$ cat src/rtl/connect_four_pkg.sv
// Shared board constants and display-scanner state encoding for the connect-four datapath.
// Pure definitions: no logic, no timing.
package connect_four_pkg;

    typedef logic [1:0] cell_t;

    localparam cell_t EMPTY   = 2'b00;
    localparam cell_t PLAYER1 = 2'b01;
    localparam cell_t PLAYER2 = 2'b10;

    localparam int ROWS = 8;
    localparam int COLS = 8;

    localparam logic [1:0] ST_FETCH = 2'd0;
    localparam logic [1:0] ST_SHIFT = 2'd1;
    localparam logic [1:0] ST_LATCH = 2'd2;
    localparam logic [1:0] ST_HOLD  = 2'd3;

endpackage

$ cat src/rtl/board_display_scanner_if.sv
// Board read port, player/cursor status and LED-matrix drive signals of the display scanner.
// Master = scanner, slave = game core plus external shift-register chain.
interface board_display_scanner_if;
    import connect_four_pkg::*;

    logic [2:0] row_read;
    logic [2:0] col_read;
    cell_t      cell_data;
    logic [2:0] cursor_col;
    cell_t      cursor_player;
    logic       game_over;

    logic       sr_data_r;
    logic       sr_data_g;
    logic       sr_clk;
    logic       sr_latch;
    logic [7:0] row_en;
    logic       frame_done;

    modport master (
        output row_read, col_read, sr_data_r, sr_data_g, sr_clk, sr_latch, row_en, frame_done,
        input  cell_data, cursor_col, cursor_player, game_over
    );

    modport slave (
        input  row_read, col_read, sr_data_r, sr_data_g, sr_clk, sr_latch, row_en, frame_done,
        output cell_data, cursor_col, cursor_player, game_over
    );

endinterface

$ cat src/rtl/matrix_serializer.sv
// Shifts an 8-bit red/green word pair out LSB first on a divided shift clock.
// Busy for 16*CLK_DIV cycles after start_i; done_o marks the last busy cycle; no backpressure.
module matrix_serializer #(
    parameter int CLK_DIV = 2
) (
    input  logic       clk,
    input  logic       rst,
    input  logic       start_i,
    input  logic [7:0] red_i,
    input  logic [7:0] green_i,
    output logic       sr_data_r_o,
    output logic       sr_data_g_o,
    output logic       sr_clk_o,
    output logic       done_o
);

    localparam int DW = (CLK_DIV > 1) ? $clog2(CLK_DIV) : 1;

    logic          busy_q, busy_d;
    logic          phase_q, phase_d;
    logic [2:0]    bit_q, bit_d;
    logic [DW-1:0] div_q, div_d;
    logic [7:0]    red_q, red_d;
    logic [7:0]    green_q, green_d;
    logic          div_end;

    assign div_end = (div_q == DW'(CLK_DIV - 1));

    always_comb begin
        busy_d  = busy_q;
        phase_d = phase_q;
        bit_d   = bit_q;
        div_d   = div_q;
        red_d   = red_q;
        green_d = green_q;
        if (start_i) begin
            busy_d  = 1'b1;
            phase_d = 1'b0;
            bit_d   = 3'd0;
            div_d   = '0;
            red_d   = red_i;
            green_d = green_i;
        end else if (busy_q) begin
            if (div_end) begin
                div_d   = '0;
                phase_d = ~phase_q;
                // data only advances on the falling edge so it is stable across the rising one
                if (phase_q) begin
                    bit_d   = bit_q + 3'd1;
                    red_d   = red_q >> 1;
                    green_d = green_q >> 1;
                    if (bit_q == 3'd7) begin
                        busy_d = 1'b0;
                    end
                end
            end else begin
                div_d = div_q + 1'b1;
            end
        end
    end

    always_ff @(posedge clk or posedge rst) begin
        if (rst) begin
            busy_q  <= 1'b0;
            phase_q <= 1'b0;
            bit_q   <= 3'd0;
            div_q   <= '0;
            red_q   <= 8'd0;
            green_q <= 8'd0;
        end else begin
            busy_q  <= busy_d;
            phase_q <= phase_d;
            bit_q   <= bit_d;
            div_q   <= div_d;
            red_q   <= red_d;
            green_q <= green_d;
        end
    end

    assign sr_data_r_o = busy_q & red_q[0];
    assign sr_data_g_o = busy_q & green_q[0];
    assign sr_clk_o    = busy_q & phase_q;
    assign done_o      = busy_q & div_end & phase_q & (bit_q == 3'd7);

endmodule

$ cat src/rtl/board_display_scanner.sv
// Scans the game board row by row into red/green LED shift chains with cursor and game-over blink.
// Row period 8+READ_LAT + 16*CLK_DIV + 1 + HOLD_CYCLES cycles; free running, no backpressure.
module board_display_scanner
    import connect_four_pkg::*;
#(
    parameter int READ_LAT    = 1,
    parameter int CLK_DIV     = 2,
    parameter int HOLD_CYCLES = 64,
    parameter int BLINK_BITS  = 4
) (
    input  logic clk,
    input  logic rst,
    board_display_scanner_if.master bus
);

    localparam int FETCH_CYCLES = COLS + READ_LAT;
    localparam int CNT_MAX      = (HOLD_CYCLES > FETCH_CYCLES) ? HOLD_CYCLES : FETCH_CYCLES;
    localparam int CW           = $clog2(CNT_MAX + 1);

    logic [1:0]            state_q, state_d;
    logic [CW-1:0]         cnt_q, cnt_d;
    logic [2:0]            d_q, d_d;
    logic [BLINK_BITS-1:0] frame_q, frame_d;
    logic [7:0]            red_buf_q, red_buf_d;
    logic [7:0]            grn_buf_q, grn_buf_d;
    logic [2:0]            cur_col_q, cur_col_d;
    cell_t                 cur_ply_q, cur_ply_d;
    logic                  go_q, go_d;
    logic [7:0]            row_en_q, row_en_d;

    logic       ser_start;
    logic       ser_done;
    logic       blink;
    logic [2:0] cap_idx;
    logic [7:0] red_w, grn_w;

    assign blink   = frame_q[BLINK_BITS-1];
    assign cap_idx = 3'(cnt_q - CW'(READ_LAT));

    always_comb begin
        state_d   = state_q;
        cnt_d     = cnt_q;
        d_d       = d_q;
        frame_d   = frame_q;
        red_buf_d = red_buf_q;
        grn_buf_d = grn_buf_q;
        cur_col_d = cur_col_q;
        cur_ply_d = cur_ply_q;
        go_d      = go_q;
        row_en_d  = row_en_q;
        ser_start = 1'b0;
        case (state_q)
            ST_FETCH: begin
                if (cnt_q == '0) begin
                    cur_col_d = bus.cursor_col;
                    cur_ply_d = bus.cursor_player;
                    go_d      = bus.game_over;
                end
                if (cnt_q >= CW'(READ_LAT)) begin
                    red_buf_d[cap_idx] = (bus.cell_data == PLAYER1);
                    grn_buf_d[cap_idx] = (bus.cell_data == PLAYER2);
                end
                if (cnt_q == CW'(FETCH_CYCLES - 1)) begin
                    state_d   = ST_SHIFT;
                    cnt_d     = '0;
                    ser_start = 1'b1;
                end else begin
                    cnt_d = cnt_q + 1'b1;
                end
            end
            ST_SHIFT: begin
                if (ser_done) begin
                    state_d  = ST_LATCH;
                    row_en_d = 8'b1 << d_q;
                end
            end
            ST_LATCH: begin
                state_d = ST_HOLD;
                cnt_d   = '0;
                d_d     = d_q + 3'd1;
                if (d_q == 3'd7) begin
                    frame_d = frame_q + 1'b1;
                end
            end
            default: begin
                if (cnt_q == CW'(HOLD_CYCLES - 1)) begin
                    state_d = ST_FETCH;
                    cnt_d   = '0;
                end else begin
                    cnt_d = cnt_q + 1'b1;
                end
            end
        endcase
    end

    // Overlay reads the _d buffers so the cell captured on the final fetch cycle is included.
    always_comb begin
        red_w = red_buf_d;
        grn_w = grn_buf_d;
        if ((d_q == 3'd0) && blink && !red_w[cur_col_q] && !grn_w[cur_col_q]) begin
            red_w[cur_col_q] = (cur_ply_q == PLAYER1);
            grn_w[cur_col_q] = (cur_ply_q == PLAYER2);
        end
        if (go_q && !blink) begin
            red_w = 8'd0;
            grn_w = 8'd0;
        end
    end

    always_ff @(posedge clk or posedge rst) begin
        if (rst) begin
            state_q   <= ST_FETCH;
            cnt_q     <= '0;
            d_q       <= 3'd0;
            frame_q   <= '0;
            red_buf_q <= 8'd0;
            grn_buf_q <= 8'd0;
            cur_col_q <= 3'd0;
            cur_ply_q <= EMPTY;
            go_q      <= 1'b0;
            row_en_q  <= 8'd0;
        end else begin
            state_q   <= state_d;
            cnt_q     <= cnt_d;
            d_q       <= d_d;
            frame_q   <= frame_d;
            red_buf_q <= red_buf_d;
            grn_buf_q <= grn_buf_d;
            cur_col_q <= cur_col_d;
            cur_ply_q <= cur_ply_d;
            go_q      <= go_d;
            row_en_q  <= row_en_d;
        end
    end

    matrix_serializer #(
        .CLK_DIV (CLK_DIV)
    ) u_ser (
        .clk         (clk),
        .rst         (rst),
        .start_i     (ser_start),
        .red_i       (red_w),
        .green_i     (grn_w),
        .sr_data_r_o (bus.sr_data_r),
        .sr_data_g_o (bus.sr_data_g),
        .sr_clk_o    (bus.sr_clk),
        .done_o      (ser_done)
    );

    // The address must already be row 7 in the first post-reset cycle yet read 0 while in reset.
    assign bus.row_read   = rst ? 3'd0 : (3'(ROWS - 1) - d_q);
    assign bus.col_read   = ((state_q == ST_FETCH) && (cnt_q < CW'(COLS))) ? cnt_q[2:0] : 3'd0;
    assign bus.sr_latch   = (state_q == ST_LATCH);
    assign bus.frame_done = (state_q == ST_LATCH) && (d_q == 3'd7);
    assign bus.row_en     = row_en_q;

endmodule

$ cat src/flat_wrapper.sv
// flat-port wrapper written by rule: the top's interface ports become plain ports
module board_display_scanner_flat import connect_four_pkg::*;
#(
    parameter int READ_LAT    = 1,
    parameter int CLK_DIV     = 2,
    parameter int HOLD_CYCLES = 64,
    parameter int BLINK_BITS  = 4
)
  (clk, rst, bus_row_read, bus_col_read, bus_sr_data_r, bus_sr_data_g, bus_sr_clk, bus_sr_latch, bus_row_en, bus_frame_done, bus_cell_data, bus_cursor_col, bus_cursor_player, bus_game_over);
  board_display_scanner_if bus_i ();
  input  logic clk;
  input  logic rst;
  output wire logic [$bits(bus_i.row_read)-1:0] bus_row_read;
  output wire logic [$bits(bus_i.col_read)-1:0] bus_col_read;
  output wire logic [$bits(bus_i.sr_data_r)-1:0] bus_sr_data_r;
  output wire logic [$bits(bus_i.sr_data_g)-1:0] bus_sr_data_g;
  output wire logic [$bits(bus_i.sr_clk)-1:0] bus_sr_clk;
  output wire logic [$bits(bus_i.sr_latch)-1:0] bus_sr_latch;
  output wire logic [$bits(bus_i.row_en)-1:0] bus_row_en;
  output wire logic [$bits(bus_i.frame_done)-1:0] bus_frame_done;
  input wire logic [$bits(bus_i.cell_data)-1:0] bus_cell_data;
  input wire logic [$bits(bus_i.cursor_col)-1:0] bus_cursor_col;
  input wire logic [$bits(bus_i.cursor_player)-1:0] bus_cursor_player;
  input wire logic [$bits(bus_i.game_over)-1:0] bus_game_over;
  assign bus_row_read = bus_i.row_read;
  assign bus_col_read = bus_i.col_read;
  assign bus_sr_data_r = bus_i.sr_data_r;
  assign bus_sr_data_g = bus_i.sr_data_g;
  assign bus_sr_clk = bus_i.sr_clk;
  assign bus_sr_latch = bus_i.sr_latch;
  assign bus_row_en = bus_i.row_en;
  assign bus_frame_done = bus_i.frame_done;
  assign bus_i.cell_data = bus_cell_data;
  assign bus_i.cursor_col = bus_cursor_col;
  assign bus_i.cursor_player = bus_cursor_player;
  assign bus_i.game_over = bus_game_over;
  board_display_scanner #(.READ_LAT(READ_LAT), .CLK_DIV(CLK_DIV), .HOLD_CYCLES(HOLD_CYCLES), .BLINK_BITS(BLINK_BITS)) u_core (.clk(clk), .rst(rst), .bus(bus_i));
endmodule
$ cat config.mk
export PLATFORM = asap7
export DESIGN_NAME = board_display_scanner_flat
export DESIGN_NICKNAME = d
export VERILOG_FILES = /design/src/rtl/connect_four_pkg.sv /design/src/rtl/board_display_scanner_if.sv /design/src/rtl/matrix_serializer.sv /design/src/rtl/board_display_scanner.sv /design/src/flat_wrapper.sv
export SDC_FILE = /design/constraint.sdc
export NUM_CORES = 1
export LEC_CHECK = 0
export ABC_AREA = 1
export BUFFER_PORTS_ARGS = -buffer_cell BUFx2_ASAP7_75t_R
export CAP_MARGIN = 5
export CORE_MARGIN = 3
export CORE_UTILIZATION = 55
export CORNER = TC
export CTS_CLUSTER_SIZE = 30
export DETAILED_ROUTE_END_ITERATION = 16
export PLACE_DENSITY_LB_ADDON = 0.25
export REMOVE_ABC_BUFFERS = 1
export SYNTH_ARGS = -nofsm -noshare
export SYNTH_HDL_FRONTEND = slang
export SYNTH_HIERARCHICAL = 1
export SYNTH_MINIMUM_KEEP_SIZE = 0
export SYNTH_SLANG_ARGS = --single-unit
$ cat constraint.sdc
# times in ps, capacitances in fF
create_clock -name clk -period 749 [get_ports clk]
set_clock_uncertainty 15 [all_clocks]
set_input_delay 149.8 -clock clk [delete_from_list [all_inputs] [get_ports clk]]
set_output_delay 149.8 -clock clk [all_outputs]
set_load 10 [all_outputs]
==> results.md, run 1 <==
* Status: completed
* Longest Clk Path Bufs at 2
* Flop pwr share at 43.4%
* Number of hold buffers added after cts at 0
* Switch share at 36.0%
* Critical path fanouts, max at 8
* Clock group share of total power at 40.8%
* Crit Path Category: flop to output port
* Row count at 41
* Pwr Density at 2050 mW/mm^2
* Global-route wire length before repair at 2240 um
* Detailed Place HPWL at 1050 um
* IO Count at 29
* Setup TNS at 0 ps
* Pin count of the biggest net entering global routing at 47
* Fin crit share at 69.6%
* Relative slew slack at 37.3%
* Int Pwr at 0.105 mW
* CTS H-tree depth at 3
* Setup crit start kind: flop
* Number of max-cap violations at 0
* Synth Area per Inst at 0.133 um^2
* Antenna fix cells at 0
* Critical path endpoint category: output port
* Die Y-Extent at 17.6 um
* Post-layout min period at 521 ps
* CP Data Required Time at 584 ps
* GPL Wtd Cong at 0.585
* Post-CTS resize count at 0
* RSZ-0062 raised after global routing: no
* Unique masters post-synth at 34
* Crit-path cells: INVx1, NOR2x1, NAND2x1, NOR2x1, BUFx2
* Worst Tran Pin Value at 201 ps
* Total CTS buffers at 9
* Final-report max-slew violation count at 0
* Congestion Overflow GR at 0
* Number of routed nets with antenna violations at 0
* Combinational share of power at 15.8%
* WP data arrival at 356 ps
* Most numerous cell on the critical path: NOR2x1
* Pre-CTS worst setup slack at 222 ps
* Post-route DRC violation count at 0
* Most frequent cells in the layout: INVx1 (68), DFFASRHQNx1 (68), TIEHIx1 (68)
* Clk pin slew, worst setup/hold paths at 22 ps
* Peak supply drop at 0.000857 V
* Final setup viols at 0
* Routed wire length at 1350 um
* TritonCTS clock tree: done
* Number of global-route vias before repair at 4602
* PortBufs at 28
* Area of the die at 309 um^2
* Pre-antenna DRT Iters at 4
* DR vias at 4870
* DR WL/cell at 1.87 um
* Synth warn at 34
* Final core occ at 62.6%
* DRT iter0 DRCs at 95
* Drt via density at 6.75
* Number of nets in the layout at 647
* #FFs+latches synth at 68
* Total GRT Usage at 5.53%
* Synth Cell Area at 73.7 um^2
* Fraction of layout cells with a size suffix above 1 at 18.9%
* Mapped Cells at 552
* Clock latency on the worst-skew pair at 63 ps
* Final worst slack at 228 ps
* Area Overhead vs Synth at 8.23%
* Final Instance Count excl. Fillers at 722
* CP max stage cell: DFFASRHQNx1
* Peak Freq at 1920 MHz
* CTS root buf: BUFx4
* Core footprint at 127 um^2
* Die Width at 17.6 um
* Largest stage delay, worst path at 103 ps
* Leakage power at 58.5 nW
* Net load switching power at 0.0590 mW
* Sequential element share of the synthesized area at 35.0%
* Placed Cells at 708
* Hold Crit Class: flop to flop
* Hold Vio Cnt, Final at 0
* TritonCTS sink count at 68
* Initial Utilization at 57.8%
* Setup Fix Bufs, Post-CTS at 0
## cell usage after synthesis
master	number	area (um^2)
INVx1	69	3.02
DFFASRHQNx1	68	25.8
NAND2x1	56	4.90
OAI21x1	54	6.30
NOR2x1	51	4.46
AOI21x1	40	4.67
AO21x1	38	3.32
AND3x1	34	2.97
NAND3x1	23	3.69
AND2x2	19	1.66
NAND2x2	17	2.48
NOR2x2	15	2.19
XOR2x2	9	1.44
BUFx2	8	0.583
BUFx6f	7	1.02
OR3x1	7	0.612
OA21x2	6	0.612
AND4x1	5	0.510
INVx2	5	0.292
BUFx12f	3	0.787
NOR3x1	3	0.481
OA211x2	2	0.233
TIEHIx1	2	0.0875
AND2x4	1	0.146
AO32x1	1	0.117
AOI211x1	1	0.175
BUFx3	1	0.0875
BUFx4f	1	0.117
BUFx8	1	0.175
INVx4	1	0.0875
INVx6	1	0.117
NAND3x2	1	0.292
OAI22x1	1	0.146
OR4x1	1	0.102
## cell type report
cell class / count / area [um^2]
Fill cell: 684 / 47.6
Multi-Input combinational cell: 385 / 41.5
Tie cell: 68 / 2.97
Clock buffer: 10 / 1.09
Sequential cell: 68 / 25.8
Inverter: 76 / 3.53
Clock inverter: 4 / 0.321
Tap cell: 82 / 2.39
Timing Repair Buffer: 29 / 2.13
## sequential cells by signal, indices dropped and copies added, names as in the netlist, 2 cells and up
name and flops:
u_core/bus.row_en 8, u_core/cnt_q 7, u_core/cur_col_q 3, u_core/cur_ply_q 2, u_core/d_q 3, u_core/frame_q 4, u_core/grn_buf_q 8, u_core/red_buf_q 8
u_core/state_q 2, u_core/u_ser/bit_q 3, u_core/u_ser/green_q 8, u_core/u_ser/red_q 8
## logic make-up after synthesis
logic type	synth area share, %
compound gates	21.1
flops	35.0
xor+xnor	1.96
simple gates	33.3
buf+inv	8.53
other cells	0.119
## final timing paths
path / from / to / slack [ps] / cells past startpoint
min in group asynchronous: rst / u_core/bus.row_en[1] / 122 / 2
setup reg to reg: u_core/cnt_q[0] / u_core/u_ser/red_q[0] / 238 / 13
hold reg to reg: u_core/grn_buf_q[3] / u_core/grn_buf_q[3] / 48 / 1
hold / removal: u_core/grn_buf_q[3] / u_core/grn_buf_q[3] / 48 / 1
max in group asynchronous: rst / u_core/grn_buf_q[1] / 548 / 2
setup / recovery: u_core/state_q[0] / bus_frame_done / 228 / 5
## through the flow
| step | total power, mW | area [um^2] | hold WS [ps] |
|---|---|---|---|
| floorplan | 0.0948 | 73.8 | 43.8 |
| global placement | 0.0985 | 78.3 | 48.3 |
| detailed placement | 0.0988 | 78.3 | 48.4 |
| CTS | 0.165 | 79.7 | 48.1 |
| global route | 0.170 | 79.7 | 49.9 |
| finish | 0.164 | 79.7 | 47.8 |
## per-layer routing
layer | wire length, um | GRT usage, % | vias to the layer above | share of wire [%]
M1 | - | - | 1888 | -
M2 | 483 | 11.6 | 2711 | 36
M3 | 684 | 11.1 | 240 | 51
M4 | 150 | 2.65 | 29 | 11
M5 | 30 | 1.58 | 2 | 2.2
M6 | 1 | 0 | 0 | 0.074
M7 | 0 | 0 | - | 0
## power by group through the flow
stage | Clock, mW | Sequential, mW | Combinational (mW)
after CTS | 0.0678 | 0.0710 | 0.0258
after detailed placement | 0 | 0.0730 | 0.0257
final | 0.0668 | 0.0710 | 0.0259
after floorplan | 0 | 0.0728 | 0.0220
after global placement | 0 | 0.0730 | 0.0255
after global routing | 0.0714 | 0.0711 | 0.0274
## critical path, delay by kind of cell (launching register included)
kind / cells / cell delay (ps)
buf+inv: 2 / 89
flops: 1 / 103
simple gates: 3 / 96
(Power assumes the default switching activity.)
==> run 2, diff against run 1 <==
Clock period 749 ps to 490 ps, I/O delays scaled along.
==> run 2 against run 1 <==
Non-clock buffer count rose by 9. Combinational power rose by 54%. Register-to-register slack got worse by 210 ps. Die area did not move. Hold slack got worse by 11 ps. Core utilization rose by 0.70 points. Power rose by 55%. Sequential power rose by 52%. Routed wire length fell by 0.44%. Critical path type unchanged. Critical endpoint unchanged.
==> results.md, run 2 (synthesis results as in run 1) <==
* RSZ-0062 raised after global routing: no
* GPL Wtd Cong at 0.585 (about the same)
* Post-layout min period at 461 ps
* Area Overhead vs Synth at 9.44%
* Core footprint at 127 um^2 (unchanged)
* Leakage power at 60.2 nW (+3.0%)
* Pre-CTS worst setup slack at 11.9 ps (-211 ps)
* Area of the die at 309 um^2 (unchanged)
* DR vias at 4937 (+1.4%)
* Crit-path cells: BUFx3, INVx1, NOR2x1, NAND2x1, NOR2x1, BUFx2
* Fin crit share at 94.0%
* Post-CTS resize count at 0 (unchanged)
* Pre-antenna DRT Iters at 4 (unchanged)
* Drt via density at 6.74 (-0.15%)
* Clock group share of total power at 41.5% (+0.7 points)
* Pin count of the biggest net entering global routing at 47 (unchanged)
* Total CTS buffers at 9 (unchanged)
* Die Width at 17.6 um (unchanged)
* Congestion Overflow GR at 0 (unchanged)
* CTS root buf: BUFx4
* CP Data Required Time at 377 ps (-207 ps)
* TritonCTS clock tree: done
* Number of global-route vias before repair at 4532 (-1.5%)
* Longest Clk Path Bufs at 2 (unchanged)
* DR WL/cell at 1.83 um (-1.9%)
* Fraction of layout cells with a size suffix above 1 at 20.3% (+1.4 points)
* Hold Crit Class: input pin to flop
* Number of hold buffers added after cts at 0 (unchanged)
* Clock latency on the worst-skew pair at 64 ps (about the same)
* Most frequent cells in the layout: INVx1 (68), DFFASRHQNx1 (68), TIEHIx1 (68)
* PortBufs at 28 (unchanged)
* Largest stage delay, worst path at 89 ps (-14 ps)
* Final worst slack at 29.4 ps (-199 ps)
* Relative slew slack at 35.6% (-1.7 points)
* Total GRT Usage at 5.41% (-0.12 points)
* Number of nets in the layout at 656 (+1.4%)
* Number of routed nets with antenna violations at 0 (unchanged)
* TritonCTS sink count at 68 (unchanged)
* Pwr Density at 3150 mW/mm^2 (+53%)
* CTS H-tree depth at 3 (unchanged)
* Flop pwr share at 42.7% (-0.7 points)
* Status: completed
* DRT iter0 DRCs at 135 (+42%)
* Final setup viols at 0 (unchanged)
* Final-report max-slew violation count at 0 (unchanged)
* Hold Vio Cnt, Final at 0 (unchanged)
* Final Instance Count excl. Fillers at 733 (+1.5%)
* Detailed Place HPWL at 1050 um (about the same)
* Antenna fix cells at 0 (unchanged)
* Clk pin slew, worst setup/hold paths at 24 ps (+2 ps)
* Critical path endpoint category: output port
* Peak Freq at 2170 MHz
* Combinational share of power at 15.7% (about the same)
* Global-route wire length before repair at 2200 um (-2.0%)
* Initial Utilization at 57.8% (unchanged)
* Setup Fix Bufs, Post-CTS at 0 (unchanged)
* Net load switching power at 0.0946 mW (+60%)
* Peak supply drop at 0.00156 V (+82%)
* Fill count at 694 (+1.5%)
* Worst Tran Pin Value at 206 ps (+5.46 ps)
* Setup crit start kind: flop
* Routed wire length at 1340 um (-0.44%)
* Setup TNS at 0 ps (unchanged)
* IO Count at 29 (unchanged)
* Int Pwr at 0.159 mW (+52%)
* Switch share at 37.3% (+1.2 points)
* CP max stage cell: DFFASRHQNx1
* Crit Path Category: flop to output port
* Placed Cells at 717 (+1.3%)
* Post-route DRC violation count at 0 (unchanged)
* Number of max-cap violations at 0 (unchanged)
* Most numerous cell on the critical path: NOR2x1
* Row count at 41 (unchanged)
* WP data arrival at 348 ps (-9 ps)
* Die Y-Extent at 17.6 um (unchanged)
* Critical path fanouts, max at 5 (-3)
==> run 2: power groups by stage <==
stage	clock network (mW)	registers, mW	logic (mW)
2_1_floorplan	0	0.111	0.0336
3_3_place_gp	0	0.112	0.0394
3_5_place_dp	0	0.112	0.0396
4_1_cts	0.107	0.108	0.0397
5_1_grt	0.113	0.109	0.0421
6_report	0.105	0.108	0.0399
==> run 2: final cells by class <==
cell class / count / area, um^2 / share of cell area [%]
Tap cell: 82 / 2.39 / 2.97
Inverter: 76 / 3.53 / 4.38
Clock buffer: 11 / 1.06 / 1.32
Sequential cell: 68 / 25.8 / 32.0
Timing Repair Buffer: 38 / 2.92 / 3.62
Multi-Input combinational cell: 385 / 41.5 / 51.5
Clock inverter: 5 / 0.452 / 0.561
Tie cell: 68 / 2.97 / 3.69
==> run 2: routing by layer <==
layer	routed length, um	vias to the layer above	global-route usage [%]
M5	25	2	1.48
M7	0	-	0
M1	-	1908	-
M4	155	29	2.68
M6	0	2	0
M3	677	255	10.7
M2	484	2741	11.6
==> run 2: worst paths after layout <==
kind / startpoint / to / slack [ps] / cells past startpoint
worst min-delay path: bus_cursor_player[1] / u_core/cur_ply_q[1] / 36 / 2
worst max register to register: u_core/state_q[0] / u_core/u_ser/green_q[7] / 32 / 12
worst min register to register: u_core/grn_buf_q[3] / u_core/grn_buf_q[3] / 46 / 1
worst max-delay path: u_core/state_q[0] / bus_frame_done / 29 / 6
max in group asynchronous: rst / u_core/red_buf_q[2] / 339 / 2
min in group asynchronous: rst / u_core/frame_q[1] / 69 / 2
==> run 2: metrics by stage <==
step / hold WS (ps) / utilization, % / total power [mW] / area, um^2
final: 36.4 / 63.3 / 0.254 / 80.6
after global routing: 32.9 / 63.3 / 0.264 / 80.6
after CTS: 35.1 / 63.3 / 0.255 / 80.6
after detailed placement: 47.7 / 62.1 / 0.151 / 79.1
after global placement: 47.2 / 62.1 / 0.151 / 79.1
after floorplan: 43.8 / - / 0.145 / 73.8
==> run 2: worst max-delay path: cells and delay by family (launching register included) <==
| kind | cells | cell delay, ps |
|---|---|---|
| buffers and inverters | 3 | 106 |
| flip-flops | 1 | 89 |
| AND/OR/NAND/NOR | 3 | 84 |
==> run 3, diff against run 2 <==
Clock period 490 ps to 580 ps, I/O delays scaled along.
==> run 3 against run 2 <==
Largest power group unchanged. Cell count down 1.1%. Clock power down 15%. Clock-buffer cell count unchanged. Non-clock buffer count down 8. Core utilization down 0.55 points. Global-route usage down 0.088 points. Hold slack better by 11 ps. Sequential power down 15%. Routed wire length down 2.5%.
==> results.md, run 3 (synthesis results as in run 1) <==
* CP Data Required Time at 449 ps (+72 ps)
* Fin crit share at 84.3%
* R2R cell count at 12 (unchanged)
* CP Buf/Inv Count at 2 (-1)
* Setup Fix Bufs, Post-CTS at 0 (unchanged)
* Clk pin slew, worst setup/hold paths at 24 ps (about the same)
* Antenna fix cells at 0 (unchanged)
* Number of nets in the layout at 648 (-1.2%)
* Clock latency on the worst-skew pair at 64 ps (about the same)
* Relative slew slack at 35.7% (+0.088 points)
* Pin count of the biggest net entering global routing at 47 (unchanged)
* Post-place instance area at 78.4 um^2 (-0.88%)
* Hold Crit Class: flop to flop
* DRT iter0 DRCs at 137 (+1.5%)
* Hold EP: u_core/red_buf_q[3]
* DR WL/cell at 1.81 um (-1.5%)
* Number of hold buffers added after cts at 0 (unchanged)
* Final core occ at 62.8% (-0.55 points)
* Drt via density at 6.77 (+0.53%)
* Number of max-cap violations at 0 (unchanged)
* Worst R2R Start: u_core/state_q[1]
* Die Y-Extent at 17.6 um (unchanged)
* Setup crit start kind: flop
* Row count at 41 (unchanged)
* Most numerous cell on the critical path: NOR2x1
* Hold path depth at 1 (-1)
* Die Width at 17.6 um (unchanged)
* Critical path fanouts, max at 8 (+3)
* Critical path endpoint category: output port
* Number of routed nets with antenna violations at 0 (unchanged)
* Worst R2R End: u_core/u_ser/red_q[2]
* WP data arrival at 358 ps (+10 ps)
* Final setup viols at 0 (unchanged)
* Congestion Overflow GR at 0 (unchanged)
* Area Overhead vs Synth at 8.49%
* TritonCTS clock tree: done
* Hold Startpoint: u_core/red_buf_q[3]
* Post-layout min period at 489 ps
* CP startpoint: u_core/state_q[0]
* Setup TNS at 0 ps (unchanged)
* CTS H-tree depth at 3 (unchanged)
* Most frequent cells in the layout: INVx1 (68), DFFASRHQNx1 (68), TIEHIx1 (68)
* Detailed Place HPWL at 1020 um (-2.4%)
* Core footprint at 127 um^2 (unchanged)
* Peak Freq at 2040 MHz
* Post-route DRC violation count at 0 (unchanged)
* CP max stage cell: DFFASRHQNx1
* Final-report max-slew violation count at 0 (unchanged)
* Hold Vio Cnt, Final at 0 (unchanged)
* Largest stage delay, worst path at 105 ps (+15 ps)
* Routed wire length at 1310 um (-2.5%)
* CTS root buf: BUFx4
* RSZ-0062 raised after global routing: no
* Pwr Density at 2680 mW/mm^2 (-15%)
* Peak supply drop at 0.00116 V (-25%)
* Fraction of layout cells with a size suffix above 1 at 19.3% (-0.99 points)
* DR vias at 4909 (-0.57%)
* Pre-antenna DRT Iters at 4 (unchanged)
* IO Count at 29 (unchanged)
* Number of global-route vias before repair at 4471 (-1.3%)
* Status: completed
* Post-CTS resize count at 0 (unchanged)
* GPL Wtd Cong at 0.593 (+1.4%)
* TritonCTS sink count at 68 (unchanged)
* Longest Clk Path Bufs at 2 (unchanged)
* Total CTS buffers at 9 (unchanged)
* Crit-path cells: INVx1, NOR2x1, NAND2x1, NOR2x1, BUFx2
* CP delay by family, top: flip-flops
* Global-route wire length before repair at 2160 um (-1.5%)
* Initial Utilization at 57.8% (unchanged)
* Finished Cell Area at 79.9 um^2 (-0.87%)
* Total GRT Usage at 5.33% (-0.088 points)
* Leakage power at 58.8 nW (-2.4%)
* Reg2reg setup slack at 96 ps (+64 ps)
* Worst Tran Pin Value at 206 ps (-0.282 ps)
* PortBufs at 28 (unchanged)
* Crit Path Category: flop to output port
* Area of the die at 309 um^2 (unchanged)
-- run 3: cell count changes in the layout (fill, tap and decap cells not counted), sizes merged --
cell and change:
BUF -8
-- run 3: layer usage --
metal,global-route usage (%),routed length [um],vias up
M7,0,0,-
M6,0,0,0
M5,1.35,24,0
M4,2.79,154,25
M3,10.5,651,246
M2,11.3,479,2746
M1,-,-,1892
-- run 3: how the worst max path moves through the flow --
stage	endpoint	depth (start not counted)
after global routing	bus_frame_done	5
after CTS	bus_frame_done	5
after floorplan	u_core/u_ser/green_q[1]	6
after global placement	u_core/u_ser/green_q[1]	14
after detailed placement	u_core/u_ser/red_q[0]	15
final	bus_frame_done	5
-- run 3: metrics by stage --
step / worst slack (ps) / total power [mW] / hold slack, ps / std cells
2_1_floorplan: 90.4 / 0.122 / 43.8 / 597
3_3_place_gp: 91.9 / 0.127 / 48.6 / 709
3_5_place_dp: 86.8 / 0.127 / 48.5 / 709
4_1_cts: 89.6 / 0.215 / 47.8 / 725
5_1_grt: 76.0 / 0.222 / 50.1 / 725
6_report: 90.9 / 0.214 / 47.8 / 725
-- run 3: power by group --
| part | switching, mW | total (mW) | internal [mW] |
|---|---|---|---|
| Combinational | 0.0243 | 0.0333 | 0.00898 |
| Clock | 0.0536 | 0.0893 | 0.0357 |
| Sequential | 0.00217 | 0.0916 | 0.0894 |
| Total | 0.0800 | 0.214 | 0.134 |
-- run 3: area by class of cell --
cell class,count,area (um^2)
Clock buffer,11,1.06
Clock inverter,5,0.452
Fill cell,686,47.4
Inverter,76,3.53
Multi-Input combinational cell,385,41.5
Sequential cell,68,25.8
Tap cell,82,2.39
Tie cell,68,2.97
Timing Repair Buffer,30,2.22
